### config.mk
export PLATFORM = ihp-sg13g2
export DESIGN_NAME = alu_functional_unit
export DESIGN_NICKNAME = d
export VERILOG_FILES = /design/src/rtl/alu_functional_unit.sv
export SDC_FILE = /design/constraint.sdc
export NUM_CORES = 1
export LEC_CHECK = 0
export BUFFER_PORTS_ARGS = -buffer_cell sg13g2_buf_1
export CORE_MARGIN = 22
export CORE_UTILIZATION = 50
export CTS_CLUSTER_DIAMETER = 80
export DETAILED_ROUTE_END_ITERATION = 10
export PLACE_DENSITY = 0.7
export SETUP_SLACK_MARGIN = 0.05
export SLEW_MARGIN = 25
export SYNTH_ARGS = -nofsm -noshare
export SYNTH_HDL_FRONTEND = slang
export SYNTH_SLANG_ARGS = --single-unit
### constraint.sdc
create_clock -name clk_in -period 3.4 [get_ports clk_in]
set_input_delay 0.68 -clock clk_in [delete_from_list [all_inputs] [get_ports clk_in]]
set_output_delay 0.68 -clock clk_in [all_outputs]
set_load 0.005 [all_outputs]
### src/rtl/alu_functional_unit.sv
// rtl/alu_functional_unit.sv - integer ALU with one-cycle execute stage and result FIFO feeding the CDB
// Occupancy-based busy leaves room for the one beat the reservation station may already have in flight.
module alu_functional_unit #(
  parameter int DATA_WIDTH   = 32,
  parameter int ROB_IX_WIDTH = 3,
  parameter int FIFO_DEPTH   = 2
) (
  input  logic                    clk_in,
  input  logic                    rst_in,
  input  logic                    valid_in,
  input  logic [DATA_WIDTH-1:0]   rval1_in,
  input  logic [DATA_WIDTH-1:0]   rval2_in,
  input  logic [3:0]              opcode_in,
  input  logic [ROB_IX_WIDTH-1:0] rob_ix_in,
  output logic                    busy_out,
  output logic                    cdb_req_out,
  input  logic                    cdb_grant_in,
  output logic [ROB_IX_WIDTH-1:0] cdb_rob_ix_out,
  output logic [DATA_WIDTH-1:0]   cdb_value_out,
  output logic                    overflow_err_out
);
  localparam int PW = (FIFO_DEPTH > 1) ? $clog2(FIFO_DEPTH) : 1;
  localparam int CW = $clog2(FIFO_DEPTH) + 1;
  localparam int OW = CW + 1;
  localparam logic [CW-1:0] DEPTH_C = CW'(FIFO_DEPTH);

  logic                    e_valid_q, e_valid_d;
  logic [DATA_WIDTH-1:0]   e_a_q, e_a_d, e_b_q, e_b_d;
  logic [3:0]              e_op_q, e_op_d;
  logic [ROB_IX_WIDTH-1:0] e_rob_q, e_rob_d;
  logic [DATA_WIDTH-1:0]   val_q [FIFO_DEPTH];
  logic [DATA_WIDTH-1:0]   val_d [FIFO_DEPTH];
  logic [ROB_IX_WIDTH-1:0] rob_q [FIFO_DEPTH];
  logic [ROB_IX_WIDTH-1:0] rob_d [FIFO_DEPTH];
  logic [PW-1:0]           wr_ptr_q, wr_ptr_d, rd_ptr_q, rd_ptr_d;
  logic [CW-1:0]           count_q, count_d;
  logic                    ovf_q, ovf_d;

  logic [DATA_WIDTH-1:0]   result;
  logic [4:0]              shamt;
  logic                    pop, e_adv, accept;
  logic [OW-1:0]           occ_in;

  assign shamt = e_b_q[4:0];

  always_comb begin
    result = '0;
    case (e_op_q)
      4'd0: result = e_a_q + e_b_q;
      4'd1: result = e_a_q - e_b_q;
      4'd2: result = e_a_q & e_b_q;
      4'd3: result = e_a_q | e_b_q;
      4'd4: result = e_a_q ^ e_b_q;
      4'd5: result = {{(DATA_WIDTH-1){1'b0}}, ($signed(e_a_q) < $signed(e_b_q))};
      4'd6: result = {{(DATA_WIDTH-1){1'b0}}, (e_a_q < e_b_q)};
      4'd7: result = e_a_q << shamt;
      4'd8: result = e_a_q >> shamt;
      4'd9: result = $signed(e_a_q) >>> shamt;
      default: result = '0;
    endcase
  end

  assign cdb_req_out      = (count_q != '0);
  assign pop              = cdb_req_out && cdb_grant_in;
  assign e_adv            = e_valid_q && ((count_q < DEPTH_C) || pop);
  assign accept           = valid_in && (!e_valid_q || e_adv);
  assign occ_in           = OW'(count_q) + OW'(e_valid_q) + OW'(valid_in);
  assign busy_out         = (occ_in >= OW'(FIFO_DEPTH));
  assign cdb_rob_ix_out   = cdb_req_out ? rob_q[rd_ptr_q] : '0;
  assign cdb_value_out    = cdb_req_out ? val_q[rd_ptr_q] : '0;
  assign overflow_err_out = ovf_q;

  always_comb begin
    e_valid_d = e_valid_q;
    e_a_d     = e_a_q;
    e_b_d     = e_b_q;
    e_op_d    = e_op_q;
    e_rob_d   = e_rob_q;
    val_d     = val_q;
    rob_d     = rob_q;
    wr_ptr_d  = wr_ptr_q;
    rd_ptr_d  = rd_ptr_q;
    count_d   = count_q;
    ovf_d     = ovf_q | (valid_in && !accept);

    if (e_adv) begin
      val_d[wr_ptr_q] = result;
      rob_d[wr_ptr_q] = e_rob_q;
      wr_ptr_d        = wr_ptr_q + PW'(1);
    end
    if (pop) begin
      rd_ptr_d = rd_ptr_q + PW'(1);
    end
    count_d = count_q + CW'(e_adv) - CW'(pop);

    if (accept) begin
      e_valid_d = 1'b1;
      e_a_d     = rval1_in;
      e_b_d     = rval2_in;
      e_op_d    = opcode_in;
      e_rob_d   = rob_ix_in;
    end else if (e_adv) begin
      e_valid_d = 1'b0;
    end
  end

  always_ff @(posedge clk_in or posedge rst_in) begin
    if (rst_in) begin
      e_valid_q <= 1'b0;
      e_a_q     <= '0;
      e_b_q     <= '0;
      e_op_q    <= '0;
      e_rob_q   <= '0;
      wr_ptr_q  <= '0;
      rd_ptr_q  <= '0;
      count_q   <= '0;
      ovf_q     <= 1'b0;
      for (int i = 0; i < FIFO_DEPTH; i++) begin
        val_q[i] <= '0;
        rob_q[i] <= '0;
      end
    end else begin
      e_valid_q <= e_valid_d;
      e_a_q     <= e_a_d;
      e_b_q     <= e_b_d;
      e_op_q    <= e_op_d;
      e_rob_q   <= e_rob_d;
      wr_ptr_q  <= wr_ptr_d;
      rd_ptr_q  <= rd_ptr_d;
      count_q   <= count_d;
      ovf_q     <= ovf_d;
      val_q     <= val_d;
      rob_q     <= rob_d;
    end
  end
endmodule

# Word level (Yosys, flattened, before mapping)
# Cells that the tools add are included.
[word_totals]
ff_bits = 147
in_bits = 75
word_cells = 75
[classes]
add_sub_neg = 8
n_reduce_logical = 12
n_shift = 3
n_eq_ne = 9
bitwise = 6
magnitude_cmp = 7
muxes = 17
[ops]
columns = ["cell", "n"]
rows = [
  ["$pmux 32 s10", 1],
  ["$mux 32", 5],
  ["$bwmux 64", 1],
  ["$lt 32x32->1", 2],
  ["$add 32x32->32", 1],
  ["$and 32x32->32", 1],
  ["$demux 32 s1", 1],
  ["$or 32x32->32", 1],
  ["$shl 32x5->32", 1],
  ["$shr 32x5->32", 1],
  ["$sshr 32x5->32", 1],
  ["$sub 32x32->32", 1],
  ["$xor 32x32->32", 1],
  ["$eq 4x3->1 const B", 4],
  ["$mux 3", 5],
  ["$eq 4x2->1 const B", 2],
  ["$eq 4x4->1 const B", 2],
  ["$bwmux 6", 1],
  ["$logic_and 1x1->1", 5],
  ["$eq 4x1->1 const B", 1],
  ["$ge 2x2->1 const B", 2],
  ["$logic_not 4->1", 1],
  ["$not 1->2", 2],
  ["$reduce_bool 2->1", 2],
  ["13 further kinds", 17],
]

# Longest topological paths before layout
# Gate-level depths: netlist of the first run.
[depth]
depth_word = 9
ltp_mapped = 17
ltp_nobuf = 13

# Worst setup path before layout of the first run
# No wires, ideal clock.
[synth_timing]
path_kind = "reg-to-reg"
start = "reg e_a_q[1]"
end = "reg val_q[25] (netlist name)"
period_less_slack_ps = 2155
required_time_ps = 3267
setup_ps = 133
arrival_ps = 2023
stages_incl_launch_ff = 18
setup_slack_ps = 1245
cell_sequence = "dfrbpq_1 -> buf_8 -> nor2_1 -> o21ai_1 -> a21o_2 -> buf_8 -> a22oi_1 -> buf_2 -> a221oi_1 -> a21o_2 -> nand3_1 -> buf_2 -> o21ai_1 -> a221oi_1 -> nor3_1 -> mux2_1 -> nor4_2 -> a21oi_1"
[synth_via]
elab_chain_cells = 3
[synth_rtl]
columns = ["element", "line", "rtl"]
rows = [
  ["start: declaration", "28", "logic [DATA_WIDTH-1:0] e_a_q, e_a_d, e_b_q, e_b_d;"],
  ["start signal: assignment", "110", "e_a_q <= '0;"],
  ["start signal: assignment", "124", "e_a_q <= e_a_d;"],
  ["$sub 32x32->32 (tied with other cells)", "50", "4'd1: result = e_a_q - e_b_q;"],
  ["$pmux 32 s10 (*)", "48", "case (e_op_q)"],
  ["$bwmux 64 (*)", "87", "val_d[wr_ptr_q] = result;"],
  ["end signal: assignment", "132", "val_q <= val_d;"],
  ["end: declaration", "31", "logic [DATA_WIDTH-1:0] val_q [FIFO_DEPTH];"],
]
# Every way passes the cells marked *; elsewhere a longest branch is shown, timed or not.
# A chain may end at the register's enable or synchronous reset.

# Worst setup path after layout of the first run
[layout_timing]
start = "reg e_b_q[7]"
end = "reg val_q[30] (netlist name)"
[layout_via]
elab_chain_cells = 3
[layout_rtl]
columns = ["element", "line", "rtl"]
rows = [
  ["start: declaration", "28", ""],
  ["start signal: assignment", "111", "e_b_q <= '0;"],
  ["start signal: assignment", "125", "e_b_q <= e_b_d;"],
  ["$sub 32x32->32 or $add 32x32->32 (tied branches)", "50, 49", ""],
  ["$pmux 32 s10 (*)", "48", ""],
  ["$bwmux 64 (*)", "87", ""],
]
# Marks and branches as above.

==> flow_metrics.py, run 1 <==
metrics = {
    "status": {
        "outcome": "finished with violations",
        "violations": "fanout limit",
    },
    "power_and_ir_drop": {
        "power_switching_share_pct": 36.8,
        "vdd_drop_max_v": 0.00555,
        "total_power_mw": 10.3,
        "switchingPower_mw": 3.79,
        "powerDensity_mw_per_mm2": 370,
        "internal-power_mw": 6.52,
        "pwr-share-clk_pct": 20.0,
        "pwr-share-comb_pct": 46.9,
        "p_seq_share_pct": 33.1,
        "power.leakage_nw": 1560,
    },
    "setup_path": {
        "critPathMaxStageDelay_ns": 0.33,
        "worst-setup-path-type": "flip-flop to flip-flop",
        "arrival_ns": 3.12,
        "cp_max_fo": 8,
        "crit_start": "e_b_q[7]",
        "crit_path_end_kind": "flip-flop",
        "cpMostUsedCell": "o21ai_1",
        "slowest_stage": "o21ai_1",
        "crit_path_start_kind": "flip-flop",
        "cp_data_required_time_ns": 3.65,
        "path_cells": "buf_1 -> nor2b_2 -> o21ai_1 -> a21oi_1 -> and3_1 -> a22oi_1 -> o21ai_1 -> nand3_1 -> a221oi_1 -> a221oi_1 -> xnor2_1 -> o21ai_1 -> a21o_1 -> mux2_1",
        "r2r-start": "e_b_q[7]",
    },
    "floorplan": {
        "start_util_pct": 50.9,
        "io_pins": 113,
        "fp.dieArea_mm2": 0.0733,
        "die_w_um": 271,
        "rows": 59,
        "core-area_mm2": 0.0505,
        "taps": 0,
        "die_h_um": 271,
    },
    "synth": {
        "synthFlopType": "dfrbpq_1",
        "ys_seq_area_share_pct": 28.0,
        "synth_top_cell_by_area": "dfrbpq_1",
        "syn_inst": 1976,
        "syn_nets": 2051,
        "synth_area_leaders": "dfrbpq_1 28%, mux2_1 15%, a21oi_1 7.1%",
        "avgSynthCellArea_um2": 13.0,
        "synth-seq-cells": 147,
        "synth_cell_type_count": 38,
        "yosysWarnings": 1,
        "synth_top_area_share_pct": 28.0,
        "syn_area_mm2": 0.0257,
    },
    "placed_design": {
        "placed_area_mm2": 0.0263,
        "place_ws_ns": 0.663,
        "place_congestion": 0.582,
        "dp.final_hpwl_mm": 54.3,
        "port_buffers": 112,
    },
    "hold_path": {
        "hp-class": "flip-flop to flip-flop",
        "hold_start": "val_q[21]",
    },
    "cts": {
        "numCtsBuffers": 49,
        "cts-resized-gates": 0,
        "cts_tree": "done",
        "postCtsSetupRepairBufs": 0,
        "path_clk_slew_ns": 0.03,
        "htreeDepth": 5,
        "cts-root-buf": "buf_8",
        "cts_hold_buffers": 0,
        "cts.sinks": 147,
        "clkLatencyLatePin_ns": 0.37,
        "clk_path_buf_depth": 3,
    },
    "flow_run": {
        "drv_cap": 0,
    },
    "finish": {
        "area_growth_pct": 8.36,
        "multiInputGateArea_mm2": 0.0163,
        "seqCellArea_mm2": 0.00720,
        "layout-drive-gt1-share_pct": 3.21,
        "layout.nets": 2216,
        "stdcell_area_mm2": 0.0279,
        "antenna_cells": 0,
        "fill_cells": 2913,
    },
    "sta": {
        "setup_viol": 0,
        "drv_fanout": 1,
        "maxSlewViolCount": 0,
        "fin_ws_ns": 0.527,
        "tns_ns": 0,
        "period_needed_ns": 2.87,
        "period_share_pct": 84.5,
        "hold_viol": 0,
        "rsz0062_at_grt": "no",
        "clock-skew-final_ns": 0.00635,
        "tightest_slew_ns": 0.468,
        "slew_headroom_pct": 81.3,
        "timing.fmax_mhz": 348,
    },
    "global_route": {
        "grt_pass1_vias": 14600,
        "track_usage_pct": 11.6,
        "grt.overflow.total": 0,
        "grt_pass1_wl_mm": 101,
        "antenna_found_initial": 0,
        "grt_max_degree": 17,
    },
    "routing": {
        "dr.pass1.iters": 5,
        "finalWirelength_mm": 66.2,
        "drc": 0,
        "antenna_left": 0,
        "vias": 15000,
        "drt_iter0_markers": 1116,
        "wl_per_cell_um": 30.8,
        "vias_per_cell": 6.98,
    },
}
-- layer usage --
metal | vias up | share of wire (%) | routed length (um) | global-route usage [%]
Metal5 | - | 0.20 | 130 | 0
Metal4 | 14 | 7.7 | 5120 | 0.892
Metal3 | 723 | 46 | 30300 | 18.9
Metal2 | 7034 | 46 | 30700 | 27.8
Metal1 | 7260 | - | - | -
-- through the flow --
stage / instances / utilization [%] / hold slack [ns]
2_1_floorplan: 1976 / - / 0.263
3_3_place_gp: 2090 / 52.1 / 0.272
3_5_place_dp: 2090 / 52.1 / 0.275
4_1_cts: 2152 / 55.2 / 0.284
5_1_grt: 2152 / 55.2 / 0.297
6_report: 2152 / 55.2 / 0.280
-- final cells by class --
| type | instances | area share (%) |
|---|---|---|
| inverters | 52 | 1.04 |
| clock buffers | 49 | 5.40 |
| clock inverters | 13 | 0.254 |
| repair buffers | 341 | 8.89 |
| flip-flops and latches | 147 | 25.8 |
| multi-input cells | 1550 | 58.6 |
-- worst paths after layout --
path                        endpoint  slack, ns  depth (start not counted)
min                        val_q[21]       0.28                          2
max                        val_q[30]       0.53                         14
max in group asynchronous  val_q[54]       1.88                          6
min in group asynchronous  val_q[28]       0.73                          3
max reg2reg                val_q[30]       0.53                         14
min reg2reg                val_q[21]       0.28                          2
-- cell usage after synthesis (2+ instances only) --
library cell and instances:
buf_2 39, a221oi_1 35, buf_4 10, nor2_1 217, nand3b_1 6, nor3_1 38
nor2b_1 43, nand2b_1 94, and2_1 24, buf_8 7, mux2_1 214, or4_1 3
nor4_2 2, a21oi_2 3, a21o_1 28, or3_1 5, a21oi_1 201, nor3_2 3
buf_1 171, nor4_1 10, and3_1 11, nand2_1 213, nor2b_2 3, dfrbpq_1 147
a22oi_1 64, nand3_1 44, nand4_1 6, inv_1 51, or2_1 25, xnor2_1 25
xor2_1 17, and4_1 3, a21o_2 3, o21ai_1 200, mux4_1 8
-- worst max-delay path: cells and delay by family, from the launching register on --
kind / cells / cell delay (ns)
buf+inv: 1 / 0.18
simple gates: 3 / 0.65
mux: 1 / 0.12
compound gates: 8 / 1.42
flops: 1 / 0.24
xor+xnor: 1 / 0.14
-- registers in the layout, indices dropped and copies added, names as in the netlist --
name,flops
val_q,64
e_a_q,32
e_b_q,32
rob_q,6
e_op_q,4
e_rob_q,3
count_q,2
e_valid_q,1
overflow_err_out,1
rd_ptr_q,1
wr_ptr_q,1
-- cells by family after synthesis --
logic type | after synthesis | synth area share [%]
DFF | 147 | 28.0
buffers and inverters | 279 | 8.53
and+or+nand+nor | 752 | 24.3
muxes | 222 | 16.3
AOI/OAI and AO/OA | 534 | 20.5
xor gates and xnor gates | 42 | 2.37
-- power by group through the flow --
stage / sequential [mW] / combinational, mW / clock (mW)
after CTS: 3.42 / 4.74 / 2.07
after floorplan: 3.25 / 3.68 / 0
after global placement: 3.42 / 4.63 / 0
after detailed placement: 3.43 / 4.71 / 0
final: 3.42 / 4.83 / 2.06
after global routing: 3.47 / 5.26 / 2.15
-- placed cells by master (no fill, tap or decap), drive strengths merged, types with 8 or more instances in the layout --
| master | n |
|---|---|
| buf | 390 |
| nor2 | 217 |
| mux2 | 214 |
| nand2 | 214 |
| a21oi | 204 |
| o21ai | 200 |
| dfrbpq | 147 |
| nand2b | 95 |
| inv | 65 |
| a22oi | 64 |
| nor2b | 46 |
| nand3 | 44 |
| nor3 | 41 |
| a221oi | 35 |
| a21o | 31 |
| or2 | 25 |
| xnor2 | 25 |
| and2 | 24 |
| xor2 | 17 |
| nor4 | 12 |
| and3 | 11 |
| mux4 | 8 |
Power figures use the tool's default switching activity.
==> run 2: changes to the inputs <==
--- a/config.mk
+++ b/config.mk
@@ -10,7 +10,7 @@
 export CORE_UTILIZATION = 50
 export CTS_CLUSTER_DIAMETER = 80
 export DETAILED_ROUTE_END_ITERATION = 10
-export PLACE_DENSITY = 0.7
+export PLACE_DENSITY = 0.67
 export SETUP_SLACK_MARGIN = 0.05
 export SLEW_MARGIN = 25
 export SYNTH_ARGS = -nofsm -noshare
==> constraint.sdc (replaced) <==
create_clock -name clk_in -period 2.8 [get_ports clk_in]
set_input_delay 0.56 -clock clk_in [delete_from_list [all_inputs] [get_ports clk_in]]
set_output_delay 0.56 -clock clk_in [all_outputs]
set_load 0.005 [all_outputs]
==> run 2 against run 1 <==
Compared with the run above:
- the flow still finishes with violations (fanout limit)
- critical endpoint is now val_q[0]
- hold slack lost 0.0011 ns
- critical path type unchanged
- clock-buffer cell count is the same
- fmax grew 8.6%
- critical path depth grew 1
- die area is the same
- routed wire length grew 2.6%
- non-clock buffer count grew 18
- utilization grew 0.33 points
==> flow_metrics.py, run 2 (synthesized netlist as in run 1, its figures left out) <==
metrics = {
    "cts": {
        "cts.sinks": 147,
        "cts_tree": "done",
        "numCtsBuffers": 49,
        "clkLatencyLatePin_ns": 0.39,
        "cts_hold_buffers": 0,
        "cts-root-buf": "buf_8",
        "path_clk_slew_ns": 0.03,
        "clk_path_buf_depth": 3,
        "htreeDepth": 5,
    },
    "routing": {
        "drt_iter0_markers": 1024,
        "wl_metal4_mm": 4.52,
        "antenna_left": 0,
        "wl_metal3_mm": 31.6,
        "dr.pass1.iters": 4,
        "wl_per_cell_um": 31.3,
        "vias_per_cell": 6.92,
        "drc": 0,
        "vias": 15000,
        "wirelength_metal2_mm": 31.6,
        "finalWirelength_mm": 67.9,
        "dr.max_layer_used": "Metal5",
    },
    "status": {
        "violations": "fanout limit",
        "outcome": "finished with violations",
    },
    "global_route": {
        "track_usage_pct": 11.9,
        "grt_pass1_vias": 14600,
        "grt.overflow.total": 0,
        "antenna_found_initial": 0,
        "grt_pass1_wl_mm": 102,
        "grt_max_degree": 17,
    },
    "placed_design": {
        "placed_area_mm2": 0.0264,
        "place_congestion": 0.571,
        "port_buffers": 112,
        "dp.final_hpwl_mm": 55.2,
    },
    "finish": {
        "largest_reg_flops": 64,
        "antenna_cells": 0,
        "fill_cells": 2949,
        "stdcell_area_mm2": 0.0280,
        "largestRegisters": "val_q (64), e_a_q (32), e_b_q (32)",
        "area_growth_pct": 9.00,
        "fin_util_pct": 55.5,
        "layout-drive-gt1-share_pct": 3.78,
        "final_common_cell": "buf_1",
        "largest_register": "val_q",
        "final_cell_mix": "345 x buf_1, 217 x nor2_1, 214 x mux2_1, 213 x nand2_1, 201 x a21oi_1",
        "layout.nets": 2234,
    },
    "sta": {
        "tightest_slew_ns": 0.439,
        "slew_headroom_pct": 82.5,
        "rsz0062_at_grt": "yes",
        "hold_viol": 0,
        "timing.fmax_mhz": 378,
        "clock-skew-final_ns": 0.0276,
        "setup_viol": 0,
        "period_share_pct": 94.4,
        "period_needed_ns": 2.64,
        "drv_fanout": 1,
        "tns_ns": 0,
        "maxSlewViolCount": 0,
    },
    "power_and_ir_drop": {
        "powerDensity_mw_per_mm2": 450,
        "power.leakage_nw": 1540,
        "vdd_drop_max_v": 0.00706,
    },
    "setup_path": {
        "worst-setup-path-type": "flip-flop to flip-flop",
        "cp_data_required_time_ns": 3.04,
        "arrival_ns": 2.88,
        "cp_max_fo": 7,
        "crit_start": "e_b_q[1]",
        "crit_path_end_kind": "flip-flop",
        "crit_path_start_kind": "flip-flop",
        "r2r-start": "e_b_q[1]",
    },
    "hold_path": {
        "hp-class": "flip-flop to flip-flop",
        "hold_start": "val_q[18]",
    },
    "floorplan": {
        "fp.dieArea_mm2": 0.0733,
        "die_h_um": 271,
        "io_pins": 113,
        "start_util_pct": 50.9,
        "rows": 59,
        "core-area_mm2": 0.0505,
        "die_w_um": 271,
        "taps": 0,
    },
    "flow_run": {
        "drv_cap": 0,
    },
}
==> run 2: cell types whose count changed in the layout (fill, tap and decap cells not counted), sizes merged <==
cell / previous run / this run
buf: 390 / 408
==> run 2: layer usage <==
layer   vias to the layer above  GRT usage [%]
Metal5                        -         0.0517
Metal4                       30          0.579
Metal3                      690           19.9
Metal2                     7005           27.9
Metal1                     7297              -
==> run 2: layout make-up <==
class	count	area, um^2	area share, %
multi-input combinational	1550	16300	58.2
sequential	147	7200	25.7
timing repair buffer	359	2640	9.42
clock buffer	49	1500	5.36
inverter	52	290	1.04
clock inverter	13	70.8	0.252
==> run 2: critical path, stage by stage (launching register included) <==
cell and delay (ns):
dfrbpq_1 0.21, buf_1 0.15, nor2b_2 0.14, a221oi_1 0.08
o21ai_1 0.16, a21o_2 0.19, a22oi_1 0.13, o21ai_1 0.18
nand3_1 0.25, a221oi_1 0.25, a221oi_1 0.15, buf_4 0.12
a221oi_1 0.20, nor4_2 0.08, buf_2 0.11, o21ai_1 0.09
==> run 2: per-stage QoR <==
| step | setup WS [ns] | std cells | hold WS [ns] | total power [mW] |
|---|---|---|---|---|
| after global placement | 0.306 | 2102 | 0.270 | 9.83 |
| after CTS | 0.150 | 2164 | 0.283 | 12.5 |
| after detailed placement | 0.168 | 2102 | 0.274 | 9.93 |
| final | 0.155 | 2170 | 0.278 | 12.6 |
| after global routing | -0.0151 | 2170 | 0.256 | 13.3 |
| after floorplan | 0.645 | 1976 | 0.263 | 8.42 |
==> run 2: worst paths after layout <==
check / endpoint / slack [ns] / cells past startpoint
hold / removal: val_q[18] / 0.28 / 2
setup / recovery: val_q[0] / 0.16 / 15
max in group asynchronous: e_a_q[3] / 1.61 / 5
min in group asynchronous: val_q[26] / 0.45 / 2
hold reg to reg: val_q[18] / 0.28 / 2
setup reg to reg: val_q[0] / 0.16 / 15
==> run 2: timing repair <==
item | in CTS | in global routing
resized for setup | 0 | 1
setup endpoints to repair | 0 | 5
setup buffers | 0 | 6
==> run 2: where the power goes <==
| part | internal, mW | switching [mW] | total (mW) |
|---|---|---|---|
| Sequential | 3.79 | 0.404 | 4.19 |
| Combinational | 2.46 | 3.44 | 5.90 |
| Clock | 1.71 | 0.823 | 2.53 |
| Total | 7.95 | 4.67 | 12.6 |
